<file path="config.mk">
export PLATFORM = asap7
export DESIGN_NAME = svreal_accum
export DESIGN_NICKNAME = d
export VERILOG_FILES = /design/src/rtl/svreal_accum.sv
export SDC_FILE = /design/constraint.sdc
export NUM_CORES = 1
export LEC_CHECK = 0
export ABC_AREA = 1
export BUFFER_PORTS_ARGS = -buffer_cell BUFx2_ASAP7_75t_R
export CORE_MARGIN = 1
export CORE_UTILIZATION = 54
export CORNER = TC
export DETAILED_ROUTE_END_ITERATION = 10
export PLACE_DENSITY_LB_ADDON = 0.12
export SKIP_LAST_GASP = 1
export SLEW_MARGIN = 15
export SYNTH_ARGS = -nofsm -noshare
export SYNTH_HDL_FRONTEND = slang
export SYNTH_SLANG_ARGS = --single-unit
export TNS_END_PERCENT = 5
</file>
<file path="constraint.sdc">
# times in ps, capacitances in fF
create_clock -name clk -period 380 [get_ports clk]
set_clock_uncertainty 5 [all_clocks]
set_input_delay 114 -clock clk [delete_from_list [all_inputs] [get_ports clk]]
set_output_delay 114 -clock clk [all_outputs]
set_load 5 [all_outputs]
</file>
<file path="src/rtl/svreal_accum.sv">
// svreal_accum -- block accumulator for a signed fixed-point product stream.
//
// Sums N consecutive accepted samples into a signed ACC_WIDTH accumulator.
// The block result is presented on out_value with a valid/ready handshake.
// out_value has the same binary exponent (IN_EXPONENT) as in_value.
//
// Ports:
//   clk        rising-edge clock
//   rst        asynchronous active-high reset
//   clear      synchronous abort of the current block (drops any offered sample)
//   in_value   signed IN_WIDTH input sample
//   in_valid   in_value is valid
//   in_ready   block accepts a sample this cycle (high in ACCUM)
//   out_value  signed ACC_WIDTH block sum
//   out_valid  out_value is valid (high in HOLD)
//   out_ready  downstream accepts out_value (ignored in ACCUM)
//   out_ovf    an overflow occurred while forming the current out_value
//
// Build option:
//   SVREAL_ACCUM_SAT_EN  defined: an overflowing step clamps the accumulator
//                        to the signed ACC_WIDTH range and accumulation
//                        continues from the clamped value.
//                        undefined: the accumulator wraps (two's complement).
//   out_ovf behaves the same in both builds.

module svreal_accum #(
  parameter int IN_WIDTH    = 18,
  parameter int IN_EXPONENT = -10,
  parameter int ACC_WIDTH   = 24,
  parameter int N           = 4
) (
  input  logic                        clk,
  input  logic                        rst,
  input  logic                        clear,
  input  logic signed [IN_WIDTH-1:0]  in_value,
  input  logic                        in_valid,
  output logic                        in_ready,
  output logic signed [ACC_WIDTH-1:0] out_value,
  output logic                        out_valid,
  input  logic                        out_ready,
  output logic                        out_ovf
);

  localparam int CW = (N > 2) ? $clog2(N) : 1;
  localparam logic [CW-1:0] CNT_LAST = CW'(N - 1);
  localparam logic signed [ACC_WIDTH-1:0] ACC_MAX = {1'b0, {(ACC_WIDTH-1){1'b1}}};
  localparam logic signed [ACC_WIDTH-1:0] ACC_MIN = {1'b1, {(ACC_WIDTH-1){1'b0}}};

  // Configurations that cannot be built correctly stop elaboration; the
  // exponent bound keeps the value representable as a double on the model side.
  if (ACC_WIDTH < IN_WIDTH || N < 2 || IN_EXPONENT < -1022 || IN_EXPONENT > 1023) begin : g_bad_config
    $error("svreal_accum: unsupported parameter combination");
  end

  typedef enum logic [0:0] {
    ST_ACCUM = 1'b0,
    ST_HOLD  = 1'b1
  } state_t;

  state_t                        state_q,     state_d;
  logic signed [ACC_WIDTH-1:0]   acc_q,       acc_d;
  logic [CW-1:0]                 cnt_q,       cnt_d;
  logic                          ovf_q,       ovf_d;
  logic signed [ACC_WIDTH-1:0]   out_value_q, out_value_d;
  logic                          out_valid_q, out_valid_d;
  logic                          out_ovf_q,   out_ovf_d;
  logic                          in_ready_q,  in_ready_d;

  logic signed [ACC_WIDTH-1:0]   in_ext_s;
  logic signed [ACC_WIDTH:0]     sum_wide_s;
  logic                          step_ovf_s;
  logic signed [ACC_WIDTH-1:0]   step_sum_s;
  logic                          accept_s;

  // One accumulation step: exact sum with one guard bit, overflow detect, wrap or clamp.
  always_comb begin
    in_ext_s   = ACC_WIDTH'(in_value);
    sum_wide_s = (ACC_WIDTH+1)'(acc_q) + (ACC_WIDTH+1)'(in_value);
    // Guard bit differs from the ACC_WIDTH sign bit exactly when the sum leaves the range.
    step_ovf_s = sum_wide_s[ACC_WIDTH] ^ sum_wide_s[ACC_WIDTH-1];
`ifdef SVREAL_ACCUM_SAT_EN
    if (step_ovf_s) begin
      step_sum_s = sum_wide_s[ACC_WIDTH] ? ACC_MIN : ACC_MAX;
    end else begin
      step_sum_s = sum_wide_s[ACC_WIDTH-1:0];
    end
`else
    step_sum_s = sum_wide_s[ACC_WIDTH-1:0];
`endif
    accept_s = in_valid && in_ready_q;
  end

  // Next-state logic for the ACCUM/HOLD block controller and its datapath.
  always_comb begin
    state_d     = state_q;
    acc_d       = acc_q;
    cnt_d       = cnt_q;
    ovf_d       = ovf_q;
    out_value_d = out_value_q;
    out_valid_d = out_valid_q;
    out_ovf_d   = out_ovf_q;
    in_ready_d  = in_ready_q;
    if (clear) begin
      // Abort wins over everything but rst; an offered sample is dropped.
      state_d     = ST_ACCUM;
      acc_d       = '0;
      cnt_d       = '0;
      ovf_d       = 1'b0;
      out_valid_d = 1'b0;
      in_ready_d  = 1'b1;
    end else begin
      case (state_q)
        ST_ACCUM: begin
          if (accept_s) begin
            if (cnt_q == '0) begin
              // Block start: load the sample and clear the sticky overflow.
              acc_d = in_ext_s;
              ovf_d = 1'b0;
              cnt_d = cnt_q + CW'(1);
            end else if (cnt_q == CNT_LAST) begin
              acc_d       = step_sum_s;
              ovf_d       = ovf_q | step_ovf_s;
              cnt_d       = '0;
              out_value_d = step_sum_s;
              out_ovf_d   = ovf_q | step_ovf_s;
              out_valid_d = 1'b1;
              in_ready_d  = 1'b0;
              state_d     = ST_HOLD;
            end else begin
              acc_d = step_sum_s;
              ovf_d = ovf_q | step_ovf_s;
              cnt_d = cnt_q + CW'(1);
            end
          end else begin
            state_d = ST_ACCUM;
          end
        end
        ST_HOLD: begin
          // in_ready stays low in the exit cycle, so no sample is taken then.
          if (out_ready) begin
            out_valid_d = 1'b0;
            in_ready_d  = 1'b1;
            state_d     = ST_ACCUM;
          end else begin
            state_d = ST_HOLD;
          end
        end
        default: begin
          state_d     = ST_ACCUM;
          acc_d       = '0;
          cnt_d       = '0;
          ovf_d       = 1'b0;
          out_valid_d = 1'b0;
          in_ready_d  = 1'b1;
        end
      endcase
    end
  end

  // State and output registers with asynchronous reset.
  always_ff @(posedge clk or posedge rst) begin
    if (rst) begin
      state_q     <= ST_ACCUM;
      acc_q       <= '0;
      cnt_q       <= '0;
      ovf_q       <= 1'b0;
      out_value_q <= '0;
      out_valid_q <= 1'b0;
      out_ovf_q   <= 1'b0;
      in_ready_q  <= 1'b1;
    end else begin
      state_q     <= state_d;
      acc_q       <= acc_d;
      cnt_q       <= cnt_d;
      ovf_q       <= ovf_d;
      out_value_q <= out_value_d;
      out_valid_q <= out_valid_d;
      out_ovf_q   <= out_ovf_d;
      in_ready_q  <= in_ready_d;
    end
  end

  assign in_ready  = in_ready_q;
  assign out_value = out_value_q;
  assign out_valid = out_valid_q;
  assign out_ovf   = out_ovf_q;

endmodule

</file>
==> metrics.md, run 1 <==
| Metric | Value |
|---|---|
| DIE HEIGHT | `13.76 um` |
| Area share of the largest cell type after synthesis | `0.2792` |
| Syn avg cell area | `0.1224 um2` |
| Synth cell types | `37` |
| Num CTS Buffers | `5` |
| Via Count | `about 5400` |
| M4 Use GR | `0.02486` |
| Crit-path leading delay family | `compound AO/OA/AOI/OAI gates` |
| P_leak | `64.65 nW` |
| Layout cell share with drive strength beyond 1 | `0.2831` |
| Latest clock arrival within the worst-skew pair | `62 ps` |
| Unrepaired setup endpoints after global routing | `false` |
| Placement Rows | `43` |
| Most common cell in the netlist | `INVx1` |
| Worst path required time | `418 ps` |
| Clock tree buffer depth | `2` |
| Multi-input logic area | `46.93 um2` |
| Largest net degree at the start of global routing | `32` |
| Seq/Total Area, Yosys | `0.2792` |
| Slowest CP cell | `DFFASRHQNx1` |
| Port Buf Inserts | `roughly 50` |
| Warnings, synthesis | `1` |
| Post-CTS Setup Bufs | `0` |
| Cells after Synth | `610` |
| Worst-path cell chain | `INVx1 > NAND2x1 > INVx1 > FAx1 > OAI21x1 > AOI21x1 > INVx2 > NAND2x1 > NAND2x1 > AND2x4 > NOR2x2 > AOI21x1` |
| CP peak stage delay | `69 ps` |
| Root Driver | `BUFx4` |
| CTS sink count | `55` |
| Status | `completed` |
| Routed WL per cell | `1.798 um` |
| Final number of setup-violating endpoints | `0` |
| Pwr Total | `between 0.6 and 0.7 mW` |
| Clock transition at path regs | `between 30 and 40 ps` |
| Count of pins over their slew limit | `0` |
| Post-synth top flop | `DFFASRHQNx1` |
| Post-DP HPWL | `1270 um` |
| Final Wtd Congestion | `about 0.6` |
| CTS Hold Bufs | `0` |
| Final Hold Vio Count | `0` |
| Yosys top cell by area | `DFFASRHQNx1` |
| Compound-Gate Fraction of Synth Area | `0.2558` |
| I/O Pins | `50` |
| Synthesized-area fraction occupied by xor and xnor cells | `0.1138` |
| Placed Cells | `~830` |
| Area of the die | `189.3 um2` |
| Max cap viols | `0` |
| Final Critical Period | `~350 ps` |
| Depth of the CTS H-tree | `2` |
| Ys async rst share | `1.000` |
| First-pass GRT wire length | `2476 um` |
| Largest family of logic cells by synthesized area | `simple AND/OR/NAND/NOR gates` |
| Post-route design area | `87.10 um2` |
| Layout fillers | `783` |
| Syn Std Cell Area | `74.66 um2` |
| Critical Path End Type | `flip-flop` |
| M3 Usage GRT | `0.2142` |
| Die width | `around 14 um` |
| Pre-Repair DR Iteration Count | `3` |
| CP arrival | `389 ps` |
| Adder-cell share of the synthesized area | `0.002734` |
| Vias in the first global route | `around 5000` |
| Core region area | `136.0 um2` |
| DRC violations left | `0` |
| Non-Filler Instances | `842` |
| Synth cell count leaders | `INVx1 (105), NOR2x1 (79), NAND2x1 (59)` |
| Area grow syn2layout | `16.66%` |
| Via density | `6.356` |
| M2 usage | `0.2326` |
| Routed WL | `1514 um` |
| Fmax | `between 2 and 3 GHz` |
| Worst path bufs/invs | `3` |
| FF+latch area | `20.85 um2` |
| Gr busiest metal | `M2` |
| Grt ovf | `0` |
| Effective utilization at floorplan | `0.5488` |
| Slew HR | `0.5838` |
| Worst Hold Class | `reg -> reg` |
| Total track usage | `0.1008` |
| CP max FO | `3` |
| Yosys reg bits | `55` |
| Final nets | `779` |
| Setup TNS | `0 ps` |
| Cell mode on critical path | `NAND2x1` |
| Power per cell area | `just under 8000 nW/um2` |
| CP Launch Type | `flip-flop` |
| Slew @ Worst Pin | `133.2 ps` |
| Post-synthesis simple-gate area fraction | `0.2562` |
| CTS tree | `built` |
| Final period util | `0.9230` |
| Post-DRT Antenna Nets | `0` |
| Resized cells post-CTS | `0` |
| Initial DRC Count | `92` |
| Dpl cell area | `86.23 um2` |
| Diodes inserted | `0` |
| Synth top area cells | `DFFASRHQNx1 (28%), NOR2x1 (9.3%), AOI21x1 (8.1%)` |
| Worst vdd ir | `3.441 mV` |
| Crit Path Category | `reg -> reg` |
flip-flops by register name (all words and copies together) (netlist names):
register / flops
cnt_q: 2
ovf_q: 1
acc_q: 24
out_value: 24
state_q: 1
in_ready: 1
out_valid: 1
out_ovf: 1
routing by layer:
| metal | vias up | wire [um] |
|---|---|---|
| M7 | - | 0 |
| M6 | 0 | 0 |
| M5 | 0 | 25 |
| M4 | 27 | 116 |
| M3 | 266 | 780 |
| M2 | 2933 | 591 |
| M1 | 2126 | - |
path summary, 6_finish.rpt:
check,start,endpoint,depth (start not counted),slack (ps)
hold reg to reg,in_ready,in_ready,1,58
hold / removal,in_ready,in_ready,1,58
max in group asynchronous,rst,acc_q[8],3,215
min in group asynchronous,rst,out_valid,2,70
setup reg to reg,acc_q[0],out_ovf,12,29
setup / recovery,acc_q[0],out_ovf,12,29
cells in the final DEF (no fill, tap or decap), types with 2 or more instances in the layout:
master and instances:
OR3x1 6, NAND2x1 59, DFFASRHQNx1 55, BUFx2 50, AOI22x1 2, OAI21x1 48
AO21x2 2, AND2x4 6, AOI21x1 52, NAND3x1 3, NAND2x2 10, NOR3x1 3
XNOR2x1 10, INVx1 104, NOR2x2 7, INVx2 6, XOR2x2 26, OAI22x1 3
BUFx6f 6, NOR2x1 79, AO21x1 49, AO32x1 6, AND2x2 13, TIEHIx1 55
INVx4 2, OA21x2 11, BUFx3 46, AO22x1 3, OR2x2 6, BUFx4 5
AND3x1 3, XNOR2x2 15
worst reg2reg max path, stage by stage (launching register included):
cell and delay (ps):
DFFASRHQNx1 69, INVx1 24, NAND2x1 15, INVx1 15
FAx1 35, OAI21x1 44, AOI21x1 31, INVx2 13
NAND2x1 10, NAND2x1 22, AND2x4 26, NOR2x2 12
AOI21x1 13
cell families (layout without fill, tap and decap cells):
family / after synthesis / in the layout
buf+inv: 129 / 221
other cells: 1 / 55
compound gates: 176 / 176
xor+xnor: 52 / 52
simple gates: 196 / 196
fa+ha+maj: 1 / 1
flops: 55 / 55
cell type report:
class,count,area share
Clock buffer,7,0.009039
Sequential cell,55,0.2394
Timing Repair Buffer,101,0.09725
Tie cell,55,0.02762
Clock inverter,1,0.001004
Inverter,112,0.05809
Multi-Input combinational cell,425,0.5388
Tap cell,86,0.02879
power by group:
part           internal [mW]  total, mW  leakage (nW)  switching [mW]
Clock                 0.0390     0.0962          1.07          0.0572
Combinational          0.158      0.382          54.6           0.224
Sequential             0.173      0.199          9.02          0.0257
metrics by stage:
stage	worst slack, ps	util	hold slack [ps]
floorplan	29.82	-	56.98
global placement	-9.924	0.6338	58.95
detailed placement	-14.12	0.6338	59.50
CTS	30.31	0.6402	58.30
global route	11.88	0.6402	60.61
finish	29.27	0.6402	58.04
Power figures use the tool's default switching activity.
==> run 2: changes to the inputs <==
==> constraint.sdc (replaced) <==
# times in ps, capacitances in fF
create_clock -name clk -period 340 [get_ports clk]
set_clock_uncertainty 5 [all_clocks]
set_input_delay 102 -clock clk [delete_from_list [all_inputs] [get_ports clk]]
set_output_delay 102 -clock clk [all_outputs]
set_load 5 [all_outputs]
==> metrics.md, run 2 (synthesized netlist as in run 1, its figures left out) <==
| Metric | Value |
|---|---|
| Status | `completed` |
| First-pass GRT wire length | `2508 um (+1.3%)` |
| Placed Cells | `874 (+4.8%)` |
| FF-to-FF End | `out_value[10]` |
| Pre-CTS setup slack | `-41.13 ps (-27.02 ps)` |
| Routed WL | `1564 um (+3.3%)` |
| Slew HR | `0.5364 (-0.04739)` |
| CP arrival | `374 ps (-15 ps)` |
| Root Driver | `BUFx4` |
| Dpl cell area | `89.67 um2 (+4.0%)` |
| Clock tree buffer depth | `2 (unchanged)` |
| Largest net degree at the start of global routing | `30 (-6.3%)` |
| Post-DP HPWL | `1329 um (+4.6%)` |
| Final nets | `821 (+5.4%)` |
| Fmax | `2.997 GHz (+5.1%)` |
| Max cap viols | `0 (unchanged)` |
| P_leak | `70.31 nW (+8.8%)` |
| Final number of setup-violating endpoints | `0 (unchanged)` |
| Post-route design area | `90.72 um2 (+4.2%)` |
| Area grow syn2layout | `21.50%` |
| CP max FO | `3 (unchanged)` |
| Initial DRC Count | `68 (-26%)` |
| Area of the die | `189.3 um2 (unchanged)` |
| Placement Rows | `43 (unchanged)` |
| Via density | `6.266 (-1.4%)` |
| Reg2Reg Depth | `10 (-2)` |
| CP Launch Type | `flip-flop` |
| Latest clock arrival within the worst-skew pair | `63 ps (about the same)` |
| Critical Path Start | `acc_q[0]` |
| Pwr Total | `0.7786 mW (+15%)` |
| Clock transition at path regs | `31 ps (about the same)` |
| CTS Hold Bufs | `0 (unchanged)` |
| CTS tree | `built` |
| Effective utilization at floorplan | `0.5488 (unchanged)` |
| Final Wtd Congestion | `0.5942 (-1.8%)` |
| Depth of the CTS H-tree | `2 (unchanged)` |
| Post-DRT Antenna Nets | `0 (unchanged)` |
| Most frequent cells in the layout | `INVx1 (103), BUFx3 (89), NOR2x1 (79), NAND2x1 (59)` |
| Port Buf Inserts | `49 (unchanged)` |
| Setup slack after layout | `6.278 ps (-22.99 ps)` |
| Worst vdd ir | `3.563 mV (+3.5%)` |
| CTS sink count | `55 (unchanged)` |
| Num CTS Buffers | `5 (unchanged)` |
| Final period util | `0.9815 (+0.05857)` |
| Final Critical Period | `333.7 ps (-17.01 ps)` |
| DRC violations left | `0 (unchanged)` |
| Count of pins over their slew limit | `0 (unchanged)` |
| Unrepaired setup endpoints after global routing | `true` |
| Non-Filler Instances | `884 (+5.0%)` |
| Diodes inserted | `0 (unchanged)` |
| Power per cell area | `8582 nW/um2 (+10%)` |
| Reg2reg setup slack | `6 ps (-23 ps)` |
| Worst path required time | `380 ps (-38 ps)` |
| Worst Hold Class | `in -> reg` |
| Crit Path Category | `reg -> reg` |
| Via Count | `5539 (+3.5%)` |
| Vias in the first global route | `5214 (+4.2%)` |
| Layout cell share with drive strength beyond 1 | `0.3221 (+0.03899)` |
| Total track usage | `0.1025 (+0.001716)` |
| Die width | `13.76 um (unchanged)` |
| Core region area | `136.0 um2 (unchanged)` |
| Grt ovf | `0 (unchanged)` |
| Routed WL per cell | `1.769 um (-1.6%)` |
| Commonest non-fill, non-tap cell in the layout | `INVx1` |
| CP endpoint | `out_value[10]` |
| Final Hold Vio Count | `0 (unchanged)` |
| Slew @ Worst Pin | `148.4 ps (+15.17 ps)` |
| I/O Pins | `50 (unchanged)` |
| DIE HEIGHT | `13.76 um (unchanged)` |
| Min Hold Slack | `58.14 ps (+0.09760 ps)` |
| Critical Path End Type | `flip-flop` |
| Launching point of the worst reg2reg path | `acc_q[0]` |
| Pre-Repair DR Iteration Count | `3 (unchanged)` |
==> run 2: cell types whose count changed in the layout (fill, tap and decap cells not counted) <==
cell / previous run / this run
BUFx10: 1 / 0
BUFx3: 46 / 89
BUFx6f: 6 / 5
BUFx8: 0 / 1
INVx1: 104 / 103
INVx2: 6 / 7
INVx4: 2 / 1
INVx5: 0 / 1
==> run 2: worst min path at each step <==
stage | to | start | slack (ps) | depth (start not counted)
after floorplan | in_ready | in_ready | 57 | 1
after global placement | in_ready | in_ready | 59 | 1
after detailed placement | in_ready | in_ready | 61 | 1
after CTS | state_q | out_ready | 57 | 3
after global routing | state_q | out_ready | 56 | 3
final | state_q | out_ready | 58 | 3
==> run 2: repair_timing <==
item | CTS | global route
resized for setup | 0 | 1
setup buffers | 0 | 2
endpoints found under the setup margin | 2 | 12
pin swaps | 1 | 3
==> run 2: metal layers <==
metal	vias to the layer above	wire length, um	global-route usage
M1	2210	-	-
M2	3061	606	0.2389
M3	239	807	0.2178
M4	29	120	0.02154
M5	0	29	0.01837
M6	0	0	0
M7	-	0	0
==> run 2: through the flow <==
stage | utilization | TNS [ps]
4_1_cts | 0.6654 | 0
3_3_place_gp | 0.6591 | -772.1
6_report | 0.6668 | 0
5_1_grt | 0.6668 | -34.78
2_1_floorplan | - | 0
3_5_place_dp | 0.6591 | -875.7
==> run 2: worst max-delay path: stages (launching register included) <==
cell and delay, ps:
DFFASRHQNx1 66, INVx1 16, NAND2x1 19, INVx2 12, FAx1 43, NOR3x1 40
OAI21x1 24, NAND2x1 15, XOR2x2 37, BUFx3 19, AO21x1 18
==> run 2: layout make-up <==
class	count	area, um2
Fill cell	781	45.33
Clock buffer	7	0.7582
Timing Repair Buffer	143	12.09
Tap cell	86	2.508
Sequential cell	55	20.85
Multi-Input combinational cell	425	46.93
Inverter	112	5.074
Tie cell	55	2.406
Clock inverter	1	0.1021
==> run 2: where the power goes <==
group / total, mW / switching [mW] / internal (mW)
registers: 0.221 / 0.0277 / 0.193
clock network: 0.106 / 0.0644 / 0.0415
logic: 0.451 / 0.257 / 0.195
==> run 3: changes to the inputs <==
--- a/config.mk
+++ b/config.mk
@@ -6,12 +6,14 @@
 export NUM_CORES = 1
 export LEC_CHECK = 0
 export ABC_AREA = 1
+export ABC_CLOCK_PERIOD_IN_PS = 340
 export BUFFER_PORTS_ARGS = -buffer_cell BUFx2_ASAP7_75t_R
 export CORE_MARGIN = 1
 export CORE_UTILIZATION = 54
 export CORNER = TC
 export DETAILED_ROUTE_END_ITERATION = 10
 export PLACE_DENSITY_LB_ADDON = 0.12
+export SETUP_SLACK_MARGIN = 50.0
 export SKIP_LAST_GASP = 1
 export SLEW_MARGIN = 15
 export SYNTH_ARGS = -nofsm -noshare
==> metrics.md, run 3 (synthesized netlist as in run 1, its figures left out) <==
| Metric | Value |
|---|---|
| Effective utilization at floorplan | `0.5488 (unchanged)` |
| Launching point of the worst reg2reg path | `acc_q[0]` |
| DIE HEIGHT | `13.76 um (unchanged)` |
| Final nets | `823 (+0.24%)` |
| Via density | `6.202 (-1.0%)` |
| Post-DRT Antenna Nets | `0 (unchanged)` |
| DRC violations left | `0 (unchanged)` |
| Core region area | `136.0 um2 (unchanged)` |
| Combinational fraction of design power | `0.582 (+0.002)` |
| Layout cell share with drive strength beyond 1 | `0.3288 (+0.006695)` |
| P_int | `0.4332 mW (+0.84%)` |
| Routed WL | `1542 um (-1.4%)` |
| CTS tree | `built` |
| Reg2reg setup slack | `13 ps (+7 ps)` |
| Status | `completed` |
| Sw Pwr | `0.3474 mW (-0.43%)` |
| Worst path required time | `378 ps (-2 ps)` |
| Clock tree buffer depth | `2 (unchanged)` |
| Reg2Reg Depth | `10 (unchanged)` |
| Depth of the CTS H-tree | `2 (unchanged)` |
| Non-Filler Instances | `886 (+0.23%)` |
| Final Wtd Congestion | `0.6030 (+1.5%)` |
| Root Driver | `BUFx4` |
| CTS sink count | `55 (unchanged)` |
| Min Hold Slack | `58.01 ps (-0.1347 ps)` |
| Seq pwr share | `0.281 (-0.003)` |
| Final Critical Period | `326.6 ps (-7.114 ps)` |
| Slew HR | `0.5602 (+0.02388)` |
| CP arrival | `365 ps (-10 ps)` |
| Final period util | `0.9606 (-0.02092)` |
| CP peak stage delay | `70 ps (+4 ps)` |
| Worst Hold Class | `reg -> reg` |
| Area of the die | `189.3 um2 (unchanged)` |
| Clock power frac | `0.137 (about the same)` |
| CP Launch Type | `flip-flop` |
| Power per cell area | `8572 nW/um2 (-0.12%)` |
| Pwr Total | `0.7807 mW (+0.27%)` |
| Port Buf Inserts | `49 (unchanged)` |
| Worst vdd ir | `3.830 mV (+7.5%)` |
| Critical Path Start | `acc_q[0]` |
| Area grow syn2layout | `21.97%` |
| Critical Path Stages | `10 (unchanged)` |
| Initial DRC Count | `53 (-22%)` |
| Diodes inserted | `0 (unchanged)` |
| Die width | `13.76 um (unchanged)` |
| Largest net degree at the start of global routing | `32 (+6.7%)` |
| CP max FO | `3 (unchanged)` |
| Pre-Repair DR Iteration Count | `3 (unchanged)` |
| CP endpoint | `acc_q[16]` |
| Routed WL per cell | `1.740 um (-1.6%)` |
| Multi-input logic area | `46.99 um2 (+0.12%)` |
| Via Count | `5495 (-0.79%)` |
| FF-to-FF End | `acc_q[16]` |
| Layout fillers | `777 (-0.51%)` |
| Total track usage | `0.1022 (-0.0002492)` |
| Placed Cells | `870 (-0.46%)` |
| FF+latch area | `20.85 um2 (unchanged)` |
| Fmax | `3.062 GHz (+2.2%)` |
| Latest clock arrival within the worst-skew pair | `62 ps (about the same)` |
| Cell mode on critical path | `INVx2` |
| Grt ovf | `0 (unchanged)` |
| Worst-path cell chain | `INVx2 > NAND2x2 > INVx2 > FAx1 > OAI21x1 > AOI21x1 > OA21x2 > XNOR2x2 > NOR2x1 > OAI22x1` |
| Post-DP HPWL | `1294 um (-2.6%)` |
| Worst path bufs/invs | `2 (-1)` |
| P_leak | `71.33 nW (+1.5%)` |
| Final Hold Vio Count | `0 (unchanged)` |
| Num CTS Buffers | `5 (unchanged)` |
| First-pass GRT wire length | `2525 um (+0.68%)` |
| Commonest non-fill, non-tap cell in the layout | `INVx1` |
| Final number of setup-violating endpoints | `0 (unchanged)` |
| Slew @ Worst Pin | `140.7 ps (-7.642 ps)` |
| Count of pins over their slew limit | `0 (unchanged)` |
| Slowest CP cell | `DFFASRHQNx1` |
| Critical Path End Type | `flip-flop` |
| Most frequent cells in the layout | `INVx1 (100), BUFx3 (91), NOR2x1 (79), NAND2x1 (58)` |
| Vias in the first global route | `5311 (+1.9%)` |
| Max cap viols | `0 (unchanged)` |
| Switching share of total power | `0.4450 (-0.003140)` |
| I/O Pins | `50 (unchanged)` |
| Crit Path Category | `reg -> reg` |
| Crit-path leading delay family | `compound AO/OA/AOI/OAI gates` |
| Unrepaired setup endpoints after global routing | `true` |
| Clock transition at path regs | `29 ps (-2 ps)` |
| Placement Rows | `43 (unchanged)` |
[run 3: cell count changes in the layout (fill, tap and decap cells not counted), sizes merged]
cell | previous run | this run
BUF | 150 | 152
[run 3: per-layer routing]
layer	up-vias	routed length, um	GRT usage
M7	-	0	0
M6	0	0	0
M5	0	35	0.02313
M4	37	125	0.02071
M3	261	789	0.2172
M2	2985	591	0.2349
M1	2212	-	-
[run 3: power by group through the flow]
stage | Clock, mW | Combinational, mW | Sequential, mW
finish | 0.107 | 0.454 | 0.220
global placement | 0 | 0.445 | 0.225
CTS | 0.109 | 0.455 | 0.220
detailed placement | 0 | 0.448 | 0.226
global route | 0.115 | 0.474 | 0.222
floorplan | 0 | 0.341 | 0.222
[run 3: area by class of cell]
class | count | share of cell area
Clock inverter | 1 | 0.0009606
Tie cell | 55 | 0.02642
Sequential cell | 55 | 0.2289
Inverter | 112 | 0.05620
Multi-Input combinational cell | 425 | 0.5160
Timing Repair Buffer | 145 | 0.1353
Tap cell | 86 | 0.02754
Clock buffer | 7 | 0.008646
[run 3: worst min path at each step]
stage,slack [ps],cells past startpoint,startpoint,endpoint
final,58,1,in_ready,in_ready
after global routing,58,3,out_ready,state_q
after global placement,59,1,in_ready,in_ready
after floorplan,57,1,in_ready,in_ready
after detailed placement,60,1,in_ready,in_ready
after CTS,58,3,out_ready,state_q
[run 3: stage by stage]
| step | util | area, um2 | worst slack [ps] | TNS [ps] |
|---|---|---|---|---|
| 6_report | 0.6694 | 91.07 | 13.39 | 0 |
| 5_1_grt | 0.6694 | 91.07 | 4.360 | 0 |
| 4_1_cts | 0.6681 | 90.89 | 16.56 | 0 |
| 3_5_place_dp | 0.6572 | 89.40 | -41.84 | -864.7 |
| 3_3_place_gp | 0.6572 | 89.40 | -35.83 | -771.8 |
| 2_1_floorplan | - | 77.23 | 4.893 | 0 |
[run 3: repair_timing]
item                       in CTS  in global routing
pin swaps                       6                  7
hold buffers                    0                  0
gates resized for setup         2                  0
setup endpoints to repair      43                 44
setup buffers                   6                  2
